### src/rtl/camera_capture_if.sv
// Bundles the camera byte bus and the pixel-FIFO write port of camera_capture.
// master = capture block, slave = camera/FIFO side (or a testbench standing in for them).
interface camera_capture_if;
  logic        cam_vsync;
  logic        cam_href;
  logic [7:0]  cam_data;
  logic        full_fifo;
  logic        wr_en;
  logic [15:0] dout;
  logic        frame_done;
  logic        overflow;

  modport master (
    input  cam_vsync, cam_href, cam_data, full_fifo,
    output wr_en, dout, frame_done, overflow
  );

  modport slave (
    output cam_vsync, cam_href, cam_data, full_fifo,
    input  wr_en, dout, frame_done, overflow
  );
endinterface

### src/rtl/camera_capture.sv
// Camera-side pixel FIFO writer: samples VSYNC/HREF/DATA, packs byte pairs into RGB565,
// discards the first SKIP_FRAMES frames after reset and crops to H_ACTIVE x V_ACTIVE.
module camera_capture #(
  parameter int H_ACTIVE    = 640,
  parameter int V_ACTIVE    = 480,
  parameter int SKIP_FRAMES = 2
) (
  input  logic             clk,
  input  logic             rst,
  camera_capture_if.master bus
);

  localparam logic [10:0] H_LIM = 11'(H_ACTIVE);
  localparam logic [10:0] V_LIM = 11'(V_ACTIVE);
  localparam int          SKIP_W = (SKIP_FRAMES > 0) ? $clog2(SKIP_FRAMES + 1) : 1;
  localparam logic [SKIP_W-1:0] SKIP_LIM = SKIP_W'(SKIP_FRAMES);

  typedef enum logic [1:0] {
    ST_SKIP     = 2'd0,
    ST_WAIT_SOF = 2'd1,
    ST_CAPTURE  = 2'd2
  } state_e;

  localparam state_e ST_RESET = (SKIP_FRAMES == 0) ? ST_WAIT_SOF : ST_SKIP;

  state_e              state_q, state_d;
  logic                vsync_s1_q, vsync_s1_d;
  logic                href_s1_q, href_s1_d;
  logic [7:0]          data_s1_q, data_s1_d;
  logic                vsync_prev_q, vsync_prev_d;
  logic                href_prev_q, href_prev_d;
  logic [SKIP_W-1:0]   skip_cnt_q, skip_cnt_d;
  logic                byte_phase_q, byte_phase_d;
  logic [7:0]          hi_byte_q, hi_byte_d;
  logic [10:0]         pixel_x_q, pixel_x_d;
  logic [10:0]         line_y_q, line_y_d;
  logic                wr_en_q, wr_en_d;
  logic [15:0]         dout_q, dout_d;
  logic                frame_done_q, frame_done_d;
  logic                overflow_q, overflow_d;

  logic                sof_s;
  logic                eof_s;
  logic                href_fall_s;
  logic                eligible_s;
  logic [15:0]         pix_s;

  assign sof_s       = vsync_prev_q & ~vsync_s1_q;
  assign eof_s       = ~vsync_prev_q & vsync_s1_q;
  assign href_fall_s = href_prev_q & ~href_s1_q;
  assign eligible_s  = (pixel_x_q < H_LIM) && (line_y_q < V_LIM);
  assign pix_s       = {hi_byte_q, data_s1_q};

  assign bus.wr_en      = wr_en_q;
  assign bus.dout       = dout_q;
  assign bus.frame_done = frame_done_q;
  assign bus.overflow   = overflow_q;

  // State and pipeline registers; vsync history resets high so a blanking bus gives no sof.
  always_ff @(posedge clk) begin
    if (rst) begin
      state_q      <= ST_RESET;
      vsync_s1_q   <= 1'b1;
      href_s1_q    <= 1'b0;
      data_s1_q    <= 8'h00;
      vsync_prev_q <= 1'b1;
      href_prev_q  <= 1'b0;
      skip_cnt_q   <= '0;
      byte_phase_q <= 1'b0;
      hi_byte_q    <= 8'h00;
      pixel_x_q    <= 11'd0;
      line_y_q     <= 11'd0;
      wr_en_q      <= 1'b0;
      dout_q       <= 16'h0000;
      frame_done_q <= 1'b0;
      overflow_q   <= 1'b0;
    end else begin
      state_q      <= state_d;
      vsync_s1_q   <= vsync_s1_d;
      href_s1_q    <= href_s1_d;
      data_s1_q    <= data_s1_d;
      vsync_prev_q <= vsync_prev_d;
      href_prev_q  <= href_prev_d;
      skip_cnt_q   <= skip_cnt_d;
      byte_phase_q <= byte_phase_d;
      hi_byte_q    <= hi_byte_d;
      pixel_x_q    <= pixel_x_d;
      line_y_q     <= line_y_d;
      wr_en_q      <= wr_en_d;
      dout_q       <= dout_d;
      frame_done_q <= frame_done_d;
      overflow_q   <= overflow_d;
    end
  end

  // Next-state, pixel packing and write decisions.
  always_comb begin
    vsync_s1_d   = bus.cam_vsync;
    href_s1_d    = bus.cam_href;
    data_s1_d    = bus.cam_data;
    vsync_prev_d = vsync_s1_q;
    href_prev_d  = href_s1_q;
    state_d      = state_q;
    skip_cnt_d   = skip_cnt_q;
    byte_phase_d = byte_phase_q;
    hi_byte_d    = hi_byte_q;
    pixel_x_d    = pixel_x_q;
    line_y_d     = line_y_q;
    wr_en_d      = 1'b0;
    dout_d       = dout_q;
    frame_done_d = 1'b0;
    overflow_d   = overflow_q;

    case (state_q)
      ST_SKIP: begin
        // skip_cnt holds the number of frames already discarded.
        if (sof_s) begin
          if (skip_cnt_q == SKIP_LIM) begin
            state_d      = ST_CAPTURE;
            byte_phase_d = 1'b0;
            pixel_x_d    = 11'd0;
            line_y_d     = 11'd0;
          end else begin
            skip_cnt_d = skip_cnt_q + SKIP_W'(1);
          end
        end else begin
          state_d = ST_SKIP;
        end
      end

      ST_WAIT_SOF: begin
        if (sof_s) begin
          state_d      = ST_CAPTURE;
          byte_phase_d = 1'b0;
          pixel_x_d    = 11'd0;
          line_y_d     = 11'd0;
        end else begin
          state_d = ST_WAIT_SOF;
        end
      end

      ST_CAPTURE: begin
        if (sof_s) begin
          byte_phase_d = 1'b0;
          pixel_x_d    = 11'd0;
          line_y_d     = 11'd0;
        end else if (eof_s) begin
          frame_done_d = 1'b1;
          state_d      = ST_WAIT_SOF;
        end else if (href_s1_q) begin
          byte_phase_d = ~byte_phase_q;
          if (!byte_phase_q) begin
            hi_byte_d = data_s1_q;
          end else begin
            // A dropped pixel still advances pixel_x so later pixels keep their column.
            if (pixel_x_q < H_LIM) begin
              pixel_x_d = pixel_x_q + 11'd1;
            end else begin
              pixel_x_d = pixel_x_q;
            end
            if (eligible_s && !bus.full_fifo) begin
              wr_en_d = 1'b1;
              dout_d  = pix_s;
            end else if (eligible_s) begin
              overflow_d = 1'b1;
            end else begin
              wr_en_d = 1'b0;
            end
          end
        end else if (href_fall_s) begin
          byte_phase_d = 1'b0;
          pixel_x_d    = 11'd0;
          if (line_y_q < V_LIM) begin
            line_y_d = line_y_q + 11'd1;
          end else begin
            line_y_d = line_y_q;
          end
        end else begin
          state_d = ST_CAPTURE;
        end
      end

      default: begin
        state_d = ST_RESET;
      end
    endcase
  end

endmodule

### src/flat_wrapper.sv
// flat-port wrapper written by rule: the top's interface ports become plain ports
module camera_capture_flat 
#(
  parameter int H_ACTIVE    = 640,
  parameter int V_ACTIVE    = 480,
  parameter int SKIP_FRAMES = 2
)
  (clk, rst, bus_cam_vsync, bus_cam_href, bus_cam_data, bus_full_fifo, bus_wr_en, bus_dout, bus_frame_done, bus_overflow);
  camera_capture_if bus_i ();
  input  logic clk;
  input  logic rst;
  input wire logic [$bits(bus_i.cam_vsync)-1:0] bus_cam_vsync;
  input wire logic [$bits(bus_i.cam_href)-1:0] bus_cam_href;
  input wire logic [$bits(bus_i.cam_data)-1:0] bus_cam_data;
  input wire logic [$bits(bus_i.full_fifo)-1:0] bus_full_fifo;
  output wire logic [$bits(bus_i.wr_en)-1:0] bus_wr_en;
  output wire logic [$bits(bus_i.dout)-1:0] bus_dout;
  output wire logic [$bits(bus_i.frame_done)-1:0] bus_frame_done;
  output wire logic [$bits(bus_i.overflow)-1:0] bus_overflow;
  assign bus_i.cam_vsync = bus_cam_vsync;
  assign bus_i.cam_href = bus_cam_href;
  assign bus_i.cam_data = bus_cam_data;
  assign bus_i.full_fifo = bus_full_fifo;
  assign bus_wr_en = bus_i.wr_en;
  assign bus_dout = bus_i.dout;
  assign bus_frame_done = bus_i.frame_done;
  assign bus_overflow = bus_i.overflow;
  camera_capture #(.H_ACTIVE(H_ACTIVE), .V_ACTIVE(V_ACTIVE), .SKIP_FRAMES(SKIP_FRAMES)) u_core (.clk(clk), .rst(rst), .bus(bus_i));
endmodule
### config.mk
export PLATFORM = asap7
export DESIGN_NAME = camera_capture_flat
export DESIGN_NICKNAME = d
export VERILOG_FILES = /design/src/rtl/camera_capture_if.sv /design/src/rtl/camera_capture.sv /design/src/flat_wrapper.sv
export SDC_FILE = /design/constraint.sdc
export NUM_CORES = 1
export LEC_CHECK = 0
export BUFFER_PORTS_ARGS = -buffer_cell BUFx4_ASAP7_75t_R
export CAP_MARGIN = 25
export CORE_ASPECT_RATIO = 1.1
export CORE_UTILIZATION = 54
export CORNER = WC
export DETAILED_ROUTE_END_ITERATION = 8
export PLACE_DENSITY_LB_ADDON = 0.25
export SKIP_LAST_GASP = 1
export SLEW_MARGIN = 20
export SYNTH_ARGS = -nofsm -noshare
export SYNTH_HDL_FRONTEND = slang
export SYNTH_SLANG_ARGS = --single-unit
### constraint.sdc
# times in ps, capacitances in fF
create_clock -name clk -period 430 [get_ports clk]
set_input_delay 43 -clock clk [delete_from_list [all_inputs] [get_ports clk]]
set_output_delay 43 -clock clk [all_outputs]
set_load 0.5 [all_outputs]
Word-level counts from Yosys, hierarchy flattened
Cells that the tools add are included.

Register bits after elaboration: 66. Latch bits: 0. RAM bits: 0. Memory bits (read-only): 0. Input port bits: 13. Output and inout port bits: 19. Logic and storage cells: 98. Memories kept: 0.

Add/subtract/negate cells: 3. Multiply operators: 0. Div/mod/pow operators: 0. Order comparisons: 2. Equal/unequal tests: 17. Shifts and indexed selects: 0. Mux-type cells: 34. Bitwise gates (word level): 12. Reduce and logical (&&, ||, !) cells: 15.

Operators with widths (count): two-way mux 11 bit (14); one-hot mux 11 bit (3 select lines) (2); adder 11 x 1 -> 11 bit, second input constant (2); AND reduction 8 bit (2); two-way mux 2 bit (7); AND reduction 6 bit (2); < comparator 11 x 10 -> 1 bit, second input constant (1); < comparator 11 x 9 -> 1 bit, second input constant (1); two-way mux 1 bit (9); != test 3 bit, second input constant (3); inverter 1 bit (9); != test 4 bit, second input constant (2); AND reduction 7 bit (1); != test 2 x 1 -> 1 bit, second input constant (3); != test 3 x 1 -> 1 bit, second input constant (2); != test 3 x 2 -> 1 bit, second input constant (2); one-hot mux 2 bit (3 select lines) (1); OR reduction 6 bit (1); AND reduction 5 bit (1); == test 2 bit, second input constant (2); != test 4 x 1 -> 1 bit, second input constant (1); AND reduction 4 bit (1); bitwise AND 1 bit (3); one-hot mux 1 bit (3 select lines) (1); other kinds (9) (10).

Logic depth before layout (Yosys ltp)
Gate-level depths: netlist (run 1).

Depth in word-level cells: 7. Depth in mapped cells: 9. Mapped depth without buffers: 5.

Least setup slack after synthesis (run 1)
No wires, ideal clock.

Path kind: register to register. Start point: reg u_core.vsync_s1_q, in the netlist u_core.vsync_prev_d. End point: reg u_core.dout_q[1], in the netlist u_core.bus.dout[1]. Library setup time: 26.8 ps. Arrival: 403.2 ps. Required time: 403.2 ps. Setup slack: 0.0 ps. Cell stages (with the launch flop): 8. Buffers on the path: 3. Period minus slack after synthesis: 430.0 ps. Path through: DFFHQNx1 -> INVx2 -> OA211x2 -> BUFx6f -> AND5x2 -> BUFx2 -> OA211x2 -> BUFx6f.

Cells in the longest elaborated chain, start to end: 4. Elaborated cells on any way between the ends: 6. Classes of those cells: bitwise (5); reduce/logical (1).

Ends and longest elaborated chain: from (decl) (RTL line camera_capture.sv:27) `logic vsync_s1_q, vsync_s1_d;`; from (signal assigned) (RTL line camera_capture.sv:79) `vsync_s1_q <= vsync_s1_d;`; inverter 1 bit (RTL line camera_capture.sv:48) `assign sof_s = vsync_prev_q & ~vsync_s1_q;`; bitwise AND 1 bit (RTL line camera_capture.sv:48); inverter 1 bit (no line); AND reduction 6 bit (no line) (*); to (signal assigned) (RTL line camera_capture.sv:90) `dout_q <= dout_d;`; to (decl) (RTL line camera_capture.sv:38) `logic [15:0] dout_q, dout_d;`.

Every way passes the cells marked *; elsewhere a longest branch is shown, timed or not. A chain may end at the register's enable or synchronous reset.

Final worst setup path (run 1)
Start point: reg u_core.state_q[1]. End point: reg u_core.line_y_q[3].

Cells in the longest elaborated chain, start to end: 3. Elaborated cells on any way between the ends: 13. Classes of those cells: eq/ne (9); mux (1); reduce/logical (3).

Ends and longest elaborated chain: from (decl) (RTL line camera_capture.sv:26) `state_e state_q, state_d;`; from (signal assigned) (RTL line camera_capture.sv:78) `state_q <= state_d;`; == test 2 bit (tied with other cells) (RTL line camera_capture.sv:114) `case (state_q)`; != test 3 bit (no line) (tied with other cells); AND reduction 8 bit (no line); to (signal assigned) (RTL line camera_capture.sv:88) `line_y_q <= line_y_d;`; to (decl) (RTL line camera_capture.sv:36) `logic [10:0] line_y_q, line_y_d;`.

Parallel ways exist; a longest one is shown, timed or not.

==> impl_metrics.tcl, run 1 <==
set metrics [dict create \
    cts.path.max_buffers 2 \
    clock_sinks 66 \
    root_buffer "BUFx2" \
    p_seq_frac 0.518 \
    die-area_sq_um 131 \
    dpl.hpwl_um 506 \
    grt_usage 0.0732 \
    grt_max_degree 37 \
    relSlewSlack 0.502 \
    initialDrtViolationCount 85 \
    p_leak_nw 738 \
    synth.distinct_cells 30 \
    area_growth_pct 9.40 \
    worst_pin_slew_ps 159 \
    slew_violations 0 \
    port_buffers 31 \
    max_freq_ghz 2.42 \
    synth.area.top_cells "DFFHQNx1 40%, OA211x2 8.2%, INVx1 6.1%, BUFx2 5.9%, NAND2x1 5.1%" \
    min_from "bus_cam_data[0]" \
    ys_ff_latch 66 \
    path_class "reg2reg" \
    path_cells "INVx1 > OA211x2 > BUFx2 > OA21x2 > OR3x1 > AO32x1" \
    drv_cap 0 \
    finalCritPeriodShare 0.962 \
    p_sw_frac 0.210 \
    max_stage_delay_ps 100 \
    required_ps 523 \
    power_density_nw_per_um2 5290 \
    async_reset_ff_frac 0 \
    drive_gt1_frac 0.405 \
    gr-total-overflow 0 \
    nNetsFinal 423 \
    critPathLaunchType "flip-flop" \
    synth_area_sq_um 48.2 \
    r2r-end "u_core.line_y_q[3]" \
    cts_made_buffers 9 \
    ys_seq_area_frac 0.399 \
    fin_cells 487 \
    critPathMaxFanout 12 \
    r2r_slack_ps 16 \
    dp_cells 453 \
    viasPerCell 6.37 \
    initial_core_util 0.553 \
    num-fill-cells 475 \
    power.share.clock 0.431 \
    slowest_stage "DFFHQNx1" \
    avgRoutedWirePerCell_um 1.51 \
    rows 36 \
    syn_nets 403 \
    dr.pass1.iters 2 \
    num_vias 3103 \
    holdPathStages 3 \
    rsz0062_at_grt "false" \
    syn_avg_cell_area_sq_um 0.124 \
    worstPathArrival_ps 507 \
    die-height_um 11.9 \
    synthFlopType "DFFHQNx1" \
    cp-end-kind "flip-flop" \
    ir_worst_vdd_mv 2.03 \
    synth.largest_area_cell "DFFHQNx1" \
    cts_max_level 3 \
    intPower_uw 220 \
    ys_warn_count 1 \
    fin_crit_ps 414 \
    synth_top_area_frac 0.399 \
    die_w_um 11.0 \
    grt_pass1_wl_um 1250 \
    cts_tree "built" \
    min_path_type "in2reg" \
    path_buf_inv 2 \
    p_comb_frac 0.050 \
    net-switching-power_uw 58.7 \
    tns_ps 0 \
    r2r-start "u_core.state_q[1]" \
    syn_inst 390 \
    grt_pass1_vias 3017 \
    finalHoldViolations 0 \
    clk_pin_slew_ps 51 \
    finalSetupViolCount 0 \
    pin_count 32 \
    drc 0 \
    startpoint "u_core.state_q[1]" \
    antenna_cells 0 \
    finalWirelength_um 736 \
    clock_skew_ps 8.86 \
    min_to "u_core.data_s1_q[0]" \
    reg2reg_depth 6 \
    clk_latency_ps 96 \
    status "completed" \
    final_util 0.605 \
    drtAntennaViolNets 0 \
    gp_congestion 0.503 \
    critical_path.top_delay_family "compound AO/OA/AOI/OAI gates" \
    core_area_sq_um 87.1 \
]
repair_timing:
action	4_1_cts	5_1_grt
hold buffers	10	7
hold endpoints to repair	10	7
setup buffers	0	1
resized for setup	0	0
setup endpoints to repair	0	2
worst min-delay path, stage by stage:
cell,delay [ps]
BUFx2,23
BUFx4,37
AND2x2,29
metal layers:
metal  global-route usage  share of wire  wire length, um  vias to the layer above
M1                      -              -                -                     1307
M2                  0.158           0.41              305                     1636
M4                 0.0171          0.054               40                       28
M6                      0              0                0                        0
M7                      0              0                0                        -
M3                  0.151           0.49              363                      132
M5                 0.0306          0.035               26                        0
synth_stat cells, types with 4 or more instances:
master    number
BUFx6f        16
AO32x1        15
DFFHQNx1      66
AND4x1         5
AND3x1        14
OR2x2          4
NOR2x1         6
OR3x1         23
INVx1         67
BUFx3          6
AND5x1         4
OA211x2       34
AND2x2        24
OR4x1          9
OA21x2        11
BUFx2         39
NAND2x1       28
per-stage QoR:
| step | area, sq um | setup WS, ps | power, mW | hold slack (ps) |
|---|---|---|---|---|
| detailed placement | 49.3 | 24.6 | 0.163 | 91.0 |
| floorplan | 48.2 | 7.06 | 0.159 | 52.6 |
| finish | 52.8 | 16.2 | 0.279 | 8.86 |
| global placement | 49.3 | 27.8 | 0.163 | 90.8 |
| global route | 52.8 | 3.90 | 0.285 | 0.734 |
| CTS | 52.2 | 15.6 | 0.279 | 3.40 |
registers in the layout, indices dropped and copies added (netlist names):
signal / flops
u_core.bus.dout: 16
u_core.bus.frame_done: 1
u_core.bus.overflow: 1
u_core.bus.wr_en: 1
u_core.byte_phase_q: 1
u_core.data_s1_q: 8
u_core.hi_byte_q: 8
u_core.href_prev_d: 1
u_core.href_prev_q: 1
u_core.line_y_q: 11
u_core.pixel_x_q: 11
u_core.skip_cnt_q: 2
u_core.state_q: 2
u_core.vsync_prev_d: 1
u_core.vsync_prev_q: 1
worst max-delay path by stage:
stage	endpoint	slack, ps	cells after the start
floorplan	u_core.hi_byte_q[6]	7	9
CTS	u_core.line_y_q[3]	16	6
detailed placement	u_core.line_y_q[3]	25	6
finish	u_core.line_y_q[3]	16	6
global placement	u_core.line_y_q[1]	28	6
global route	u_core.line_y_q[4]	4	6
placed cells by master (no fill, tap or decap):
master	netlist	routed
OR2x2	4	4
OA211x2	34	34
AND5x2	2	2
OR4x1	9	9
AND2x2	24	24
DFFHQNx1	66	66
BUFx4	0	31
BUFx6f	16	2
OR5x1	1	1
NAND2x1	28	28
BUFx10	0	1
OA21x2	11	11
AOI21x1	3	3
AND3x1	14	14
OAI21x1	1	1
AO32x1	15	15
BUFx2	39	45
INVx1	67	66
OR3x1	23	23
BUFx4f	1	2
XNOR2x2	1	1
AND5x1	4	4
BUFx3	6	3
AO21x1	2	2
BUFx5	0	1
INVx3	0	1
INVx2	1	2
AND4x1	5	5
AND3x2	1	1
NOR3x2	1	1
NOR2x1	6	6
AO221x1	2	2
NOR3x1	2	2
BUFx24	0	2
power groups by stage:
| stage | sequential, mW | combinational [mW] | clock, mW |
|---|---|---|---|
| final | 0.145 | 0.0140 | 0.120 |
| after global placement | 0.151 | 0.0119 | 0 |
| after floorplan | 0.151 | 0.00858 | 0 |
| after detailed placement | 0.151 | 0.0119 | 0 |
| after global routing | 0.145 | 0.0148 | 0.126 |
| after CTS | 0.145 | 0.0132 | 0.121 |
cell type report:
cell class / instances / area (sq um) / area share
Clock buffer: 15 / 2.04 / 0.0387
Clock inverter: 1 / 0.0729 / 0.00138
Inverter: 68 / 3.00 / 0.0569
Multi-Input combinational cell: 193 / 19.9 / 0.377
Sequential cell: 66 / 19.2 / 0.365
Tap cell: 72 / 2.10 / 0.0398
Timing Repair Buffer: 72 / 6.39 / 0.121
cell families after synthesis:
| group | share of synthesized area |
|---|---|
| buf+inv | 0.188 |
| simple gates | 0.248 |
| compound gates | 0.161 |
| flops | 0.399 |
| xor+xnor | 0.00333 |
No activity file was read; power rests on OpenSTA's default activity.
==> run 2, diff against run 1 <==
--- a/config.mk
+++ b/config.mk
@@ -5,6 +5,7 @@
 export SDC_FILE = /design/constraint.sdc
 export NUM_CORES = 1
 export LEC_CHECK = 0
+export ABC_AREA = 1
 export BUFFER_PORTS_ARGS = -buffer_cell BUFx4_ASAP7_75t_R
 export CAP_MARGIN = 25
 export CORE_ASPECT_RATIO = 1.1
==> constraint.sdc (replaced) <==
# times in ps, capacitances in fF
create_clock -name clk -period 430 [get_ports clk]
set_input_delay 64.5 -clock clk [delete_from_list [all_inputs] [get_ports clk]]
set_output_delay 64.5 -clock clk [all_outputs]
set_load 0.5 [all_outputs]
==> run 2 against run 1 <==
Power up 8.2%; first-iteration DRC count down 26%; fmax up 2.1%; synthesized cell count up 4.1%; combinational power up 71%; clock skew up 0.38 ps; sequential share of layout area down 4.6 points; design area up 14%; largest cell class unchanged; clock-buffer cell count up 1; hold slack better by 18 ps.
==> impl_metrics.tcl, run 2 <==
set metrics [dict create \
    status "completed" \
    multi_input_area_sq_um 27.6 \
    clock_sinks 66 \
    cts_max_level 3 \
    grt_pass1_wl_um 1320 \
    cts.path.max_buffers 2 \
    gp_congestion 0.519 \
    endpoint "u_core.pixel_x_q[6]" \
    finalWirelength_um 753 \
    ir_worst_vdd_mv 2.11 \
    r2r-start "u_core.state_q[1]" \
    num-fill-cells 482 \
    synth.distinct_cells 30 \
    num_vias 3175 \
    r2r-end "u_core.pixel_x_q[6]" \
    initialDrtViolationCount 63 \
    antenna_cells 0 \
    largest_reg_flops 16 \
    viasPerCell 5.91 \
    avgRoutedWirePerCell_um 1.40 \
    critical_path.top_delay_family "simple AND/OR/NAND/NOR gates" \
    die_w_um 11.3 \
    required_ps 522 \
    relSlewSlack 0.366 \
    rsz0062_at_grt "false" \
    initial_core_util 0.559 \
    synth.most_common_cell "INVx1" \
    grt_pass1_vias 3162 \
    syn_inst 406 \
    path_class "reg2reg" \
    cp_common_cell "NAND2x1" \
    syn_nets 419 \
    layout_common_cells "66 x INVx1, 66 x DFFHQNx1, 42 x NAND2x1, 39 x NOR2x1, 38 x AOI21x1" \
    worstSetupPathDepth 8 \
    max_stage_delay_ps 115 \
    max_freq_ghz 2.47 \
    reg2reg_depth 8 \
    synth_area_sq_um 51.9 \
    worst_pin_slew_ps 203 \
    fin_crit_ps 405 \
    critPathLaunchType "flip-flop" \
    p_leak_nw 798 \
    min_path_type "in2reg" \
    pin_count 32 \
    synth.area.top_cells "DFFHQNx1 37%, AOI21x1 8.5%, OAI21x1 7.9%, NAND2x1 7.1%, NOR2x1 6.6%" \
    nNetsFinal 471 \
    drc 0 \
    power_density_nw_per_um2 5000 \
    path_buf_inv 2 \
    worstPathArrival_ps 497 \
    seqCellArea_sq_um 19.2 \
    cts_tree "built" \
    startpoint "u_core.state_q[1]" \
    cp-end-kind "flip-flop" \
    r2r_slack_ps 25 \
    cts_made_buffers 9 \
    dpl.hpwl_um 566 \
    synth_top_area_frac 0.371 \
    synthFlopType "DFFHQNx1" \
    rows 37 \
    grt_usage 0.0729 \
    drive_gt1_frac 0.292 \
    slew_violations 0 \
    grt_max_degree 32 \
    path_cells "INVx2 > NAND2x2 > NOR2x1 > NAND2x1 > BUFx2 > NOR3x1 > NAND2x1 > AOI21x1" \
    synthTopCellsByCount "67 x INVx1, 66 x DFFHQNx1, 42 x NAND2x1, 39 x NOR2x1, 38 x AOI21x1" \
    ys_seq_area_frac 0.371 \
    die-height_um 12.3 \
    clock_skew_ps 9.24 \
    root_buffer "BUFx2" \
    area_growth_pct 16.3 \
    clk_latency_ps 97 \
    gr-total-overflow 0 \
    fin_total_pwr_uw 302 \
    tns_ps 0 \
    ys_ff_latch 66 \
    dr.pass1.iters 2 \
    port_buffers 31 \
    slowest_stage "DFFHQNx1" \
    finalCritPeriodShare 0.943 \
    clk_pin_slew_ps 54 \
    syn_avg_cell_area_sq_um 0.128 \
    finalSetupViolCount 0 \
    critPathMaxFanout 10 \
    die-area_sq_um 139 \
    finalHoldViolations 0 \
    finalHoldWorstSlack_ps 27.2 \
    synth.largest_area_cell "DFFHQNx1" \
    drv_cap 0 \
    drtAntennaViolNets 0 \
    ys_warn_count 1 \
    core_area_sq_um 92.8 \
    async_reset_ff_frac 0 \
]
run 2: cell types whose count changed in the layout (fill, tap and decap cells not counted), moves of 15 or more:
| cell | before | now |
|---|---|---|
| OAI21x1 | 1 | 35 |
| OR3x1 | 23 | 2 |
| NOR2x1 | 6 | 39 |
| BUFx2 | 45 | 27 |
| OA211x2 | 34 | 2 |
| NOR3x1 | 2 | 20 |
| AO32x1 | 15 | 0 |
| AOI21x1 | 3 | 38 |
run 2: final cells by class:
type / count / area share
Multi-Input combinational cell: 251 / 0.458
Sequential cell: 66 / 0.319
Timing Repair Buffer: 60 / 0.0971
Inverter: 70 / 0.0519
Clock buffer: 16 / 0.0386
Tap cell: 74 / 0.0357
run 2: worst min path at each step:
stage	slack, ps	end	from	cells past startpoint
2_1_floorplan	75	u_core.data_s1_q[0]	bus_cam_data[0]	1
3_3_place_gp	79	u_core.bus.overflow	u_core.bus.overflow	1
4_1_cts	0.5	u_core.data_s1_q[4]	bus_cam_data[4]	2
3_5_place_dp	81	u_core.bus.overflow	u_core.bus.overflow	1
6_report	27	u_core.data_s1_q[7]	bus_cam_data[7]	3
5_1_grt	16	u_core.data_s1_q[3]	bus_cam_data[3]	3
run 2: per-stage QoR:
step                      setup WS [ps]  instance area (sq um)  instances  utilization
after floorplan                    15.1                   51.9        406            -
after global placement             17.3                   56.9        508        0.614
after detailed placement           9.55                   56.9        508        0.614
after CTS                         0.787                   59.8        531        0.644
after global routing               6.70                   60.4        537        0.651
final                              24.7                   60.4        537        0.651
run 2: kinds of logic (layout without fill, tap and decap cells):
family                    after synthesis  in the layout  synth area share
and+or+nand+nor                       153            153             0.314
AOI/OAI and AO/OA                      93             93             0.203
buffers and inverters                  89            146            0.0966
DFF                                    66             66             0.371
xor gates and xnor gates                5              5            0.0154
run 2: report_power, final:
part / total (mW) / internal (mW) / switching [mW]
combinational: 0.0239 / 0.00974 / 0.0135
sequential: 0.146 / 0.144 / 0.00186
clock: 0.132 / 0.0806 / 0.0515
total: 0.302 / 0.234 / 0.0669
run 2: worst min-delay path: cells and delay by family:
family	cells	cell delay, ps
buf+inv	2	59
simple gates	1	30
run 2: repair_timing:
item | in CTS | in global routing
endpoints found under the setup margin | 0 | 38
hold endpoints to repair | 7 | 3
hold buffers | 7 | 3
resized for setup | 0 | 1
setup buffers | 0 | 3
run 2: layer usage:
| layer | wire length (um) | track usage |
|---|---|---|
| M2 | 293 | 0.151 |
| M3 | 393 | 0.151 |
| M4 | 45 | 0.0296 |
| M5 | 21 | 0.0231 |
| M6 | 0 | 0 |
| M7 | 0 | 0 |
==> run 3, diff against run 2 <==
--- a/config.mk
+++ b/config.mk
@@ -12,7 +12,7 @@
 export CORE_UTILIZATION = 54
 export CORNER = WC
 export DETAILED_ROUTE_END_ITERATION = 8
-export PLACE_DENSITY_LB_ADDON = 0.25
+export PLACE_DENSITY = 0.78
 export SKIP_LAST_GASP = 1
 export SLEW_MARGIN = 20
 export SYNTH_ARGS = -nofsm -noshare
==> run 3 against run 2 <==
Clock-buffer cell count unchanged; clock power down 4%; non-clock buffer count down 3; first-iteration DRC count up 21%; critical endpoint is now u_core.byte_phase_q; largest cell class unchanged.
==> impl_metrics.tcl, run 3 (synthesis gave the netlist of run 2 again) <==
set metrics [dict create \
    core_area_sq_um 92.8 \
    gp_congestion 0.492 \
    largest_reg_flops 16 \
    fin_crit_ps 420 \
    antenna_cells 0 \
    setup_ws_ps 9.67 \
    finalCritPeriodShare 0.978 \
    area_growth_pct 15.5 \
    min_path_type "in2reg" \
    relSlewSlack 0.375 \
    path_cells "NAND2x2 > NOR2x1 > OAI21x1 > INVx1 > NAND2x1 > BUFx4f > AO21x1 > AND2x2" \
    finalHoldViolations 0 \
    die-area_sq_um 139 \
    place_ws_ps 10.5 \
    worst_pin_slew_ps 200 \
    gr-total-overflow 0 \
    worstPathArrival_ps 494 \
    final_util 0.646 \
    nNetsFinal 468 \
    grt_pass1_wl_um 1320 \
    initial_core_util 0.559 \
    critPathMaxFanout 12 \
    die_w_um 11.3 \
    slew_violations 0 \
    power_density_nw_per_um2 4940 \
    cts_tree "built" \
    port_buffers 31 \
    dpl_cell_area_sq_um 56.6 \
    drc 0 \
    rsz0062_at_grt "true" \
    initialDrtViolationCount 76 \
    dr.pass1.iters 2 \
    clk_pin_slew_ps 53 \
    path_class "reg2reg" \
    cp-end-kind "flip-flop" \
    ir_worst_vdd_mv 2.14 \
    dp_cells 505 \
    fin_area_sq_um 59.9 \
    cts_made_buffers 9 \
    p_leak_nw 782 \
    max_stage_delay_ps 112 \
    clk_latency_ps 96 \
    avgRoutedWirePerCell_um 1.39 \
    max_freq_ghz 2.38 \
    drive_gt1_frac 0.289 \
    layout_common_cells "66 x INVx1, 66 x DFFHQNx1, 41 x NAND2x1, 39 x NOR2x1, 38 x AOI21x1" \
    required_ps 504 \
    slowest_stage "DFFHQNx1" \
    root_buffer "BUFx2" \
    finalSetupViolCount 0 \
    finalWirelength_um 743 \
    pin_count 32 \
    rows 37 \
    status "completed" \
    dpl.hpwl_um 558 \
    grt_max_degree 32 \
    cts.path.max_buffers 2 \
    clock_skew_ps 9.00 \
    drv_cap 0 \
    fin_cells 534 \
    cts_max_level 3 \
    die-height_um 12.3 \
    critPathLaunchType "flip-flop" \
    viasPerCell 5.87 \
    grt_usage 0.0725 \
    num_vias 3137 \
    clock_sinks 66 \
    drtAntennaViolNets 0 \
    num-fill-cells 502 \
    grt_pass1_vias 3119 \
]
-- run 3: cell count changes in the layout (fill, tap and decap cells not counted), sizes merged --
cell and delta:
BUF -3
-- run 3: cell type report --
cell class,count,area [sq um],area share
flip-flops and latches,66,19.2,0.321
inverters,70,3.15,0.0525
repair buffers,57,5.45,0.0910
multi-input cells,251,27.7,0.462
well taps,74,2.16,0.0360
clock buffers,16,2.23,0.0372
-- run 3: timing repair --
action,in CTS,in global routing
hold buffers,1,9
resized for setup,0,5
setup buffers,0,3
setup endpoints to repair,0,33
endpoints found under the hold margin,1,9
-- run 3: power by group --
part,total [mW],switching (mW),internal (mW),leakage (nW)
clock network,0.127,0.0507,0.0759,41.5
registers,0.146,0.00180,0.144,171
logic,0.0237,0.0137,0.00952,570
total,0.296,0.0662,0.229,782
-- run 3: layer usage --
metal  global-route usage  wire length (um)  vias to the layer above
M7                      0                 0                        -
M5                 0.0258                27                        0
M3                  0.153               387                       86
M6                      0                 0                        0
M1                      -                 -                     1362
M4                 0.0243                40                       29
M2                  0.150               289                     1660
-- run 3: metrics by stage --
step | power [mW] | hold WS (ps) | TNS [ps]
finish | 0.296 | 28.9 | 0
global route | 0.303 | 16.3 | -5.19
CTS | 0.296 | 0.00536 | 0
detailed placement | 0.174 | 81.1 | 0
global placement | 0.174 | 79.0 | 0
floorplan | 0.171 | 75.4 | 0
-- run 3: worst paths after layout --
path                  startpoint                  end  slack, ps  cells after the start
max          u_core.vsync_prev_d  u_core.byte_phase_q         10                      8
min              bus_cam_data[5]  u_core.data_s1_q[5]         29                      3
max reg2reg  u_core.vsync_prev_d  u_core.byte_phase_q         10                      8
min reg2reg  u_core.bus.overflow  u_core.bus.overflow         82                      1
-- run 3: critical path, delay by kind of cell (launching register included) --
kind            cells  cell delay [ps]
flops               1              112
simple gates        4              147
compound gates      2               65
buf+inv             2               74
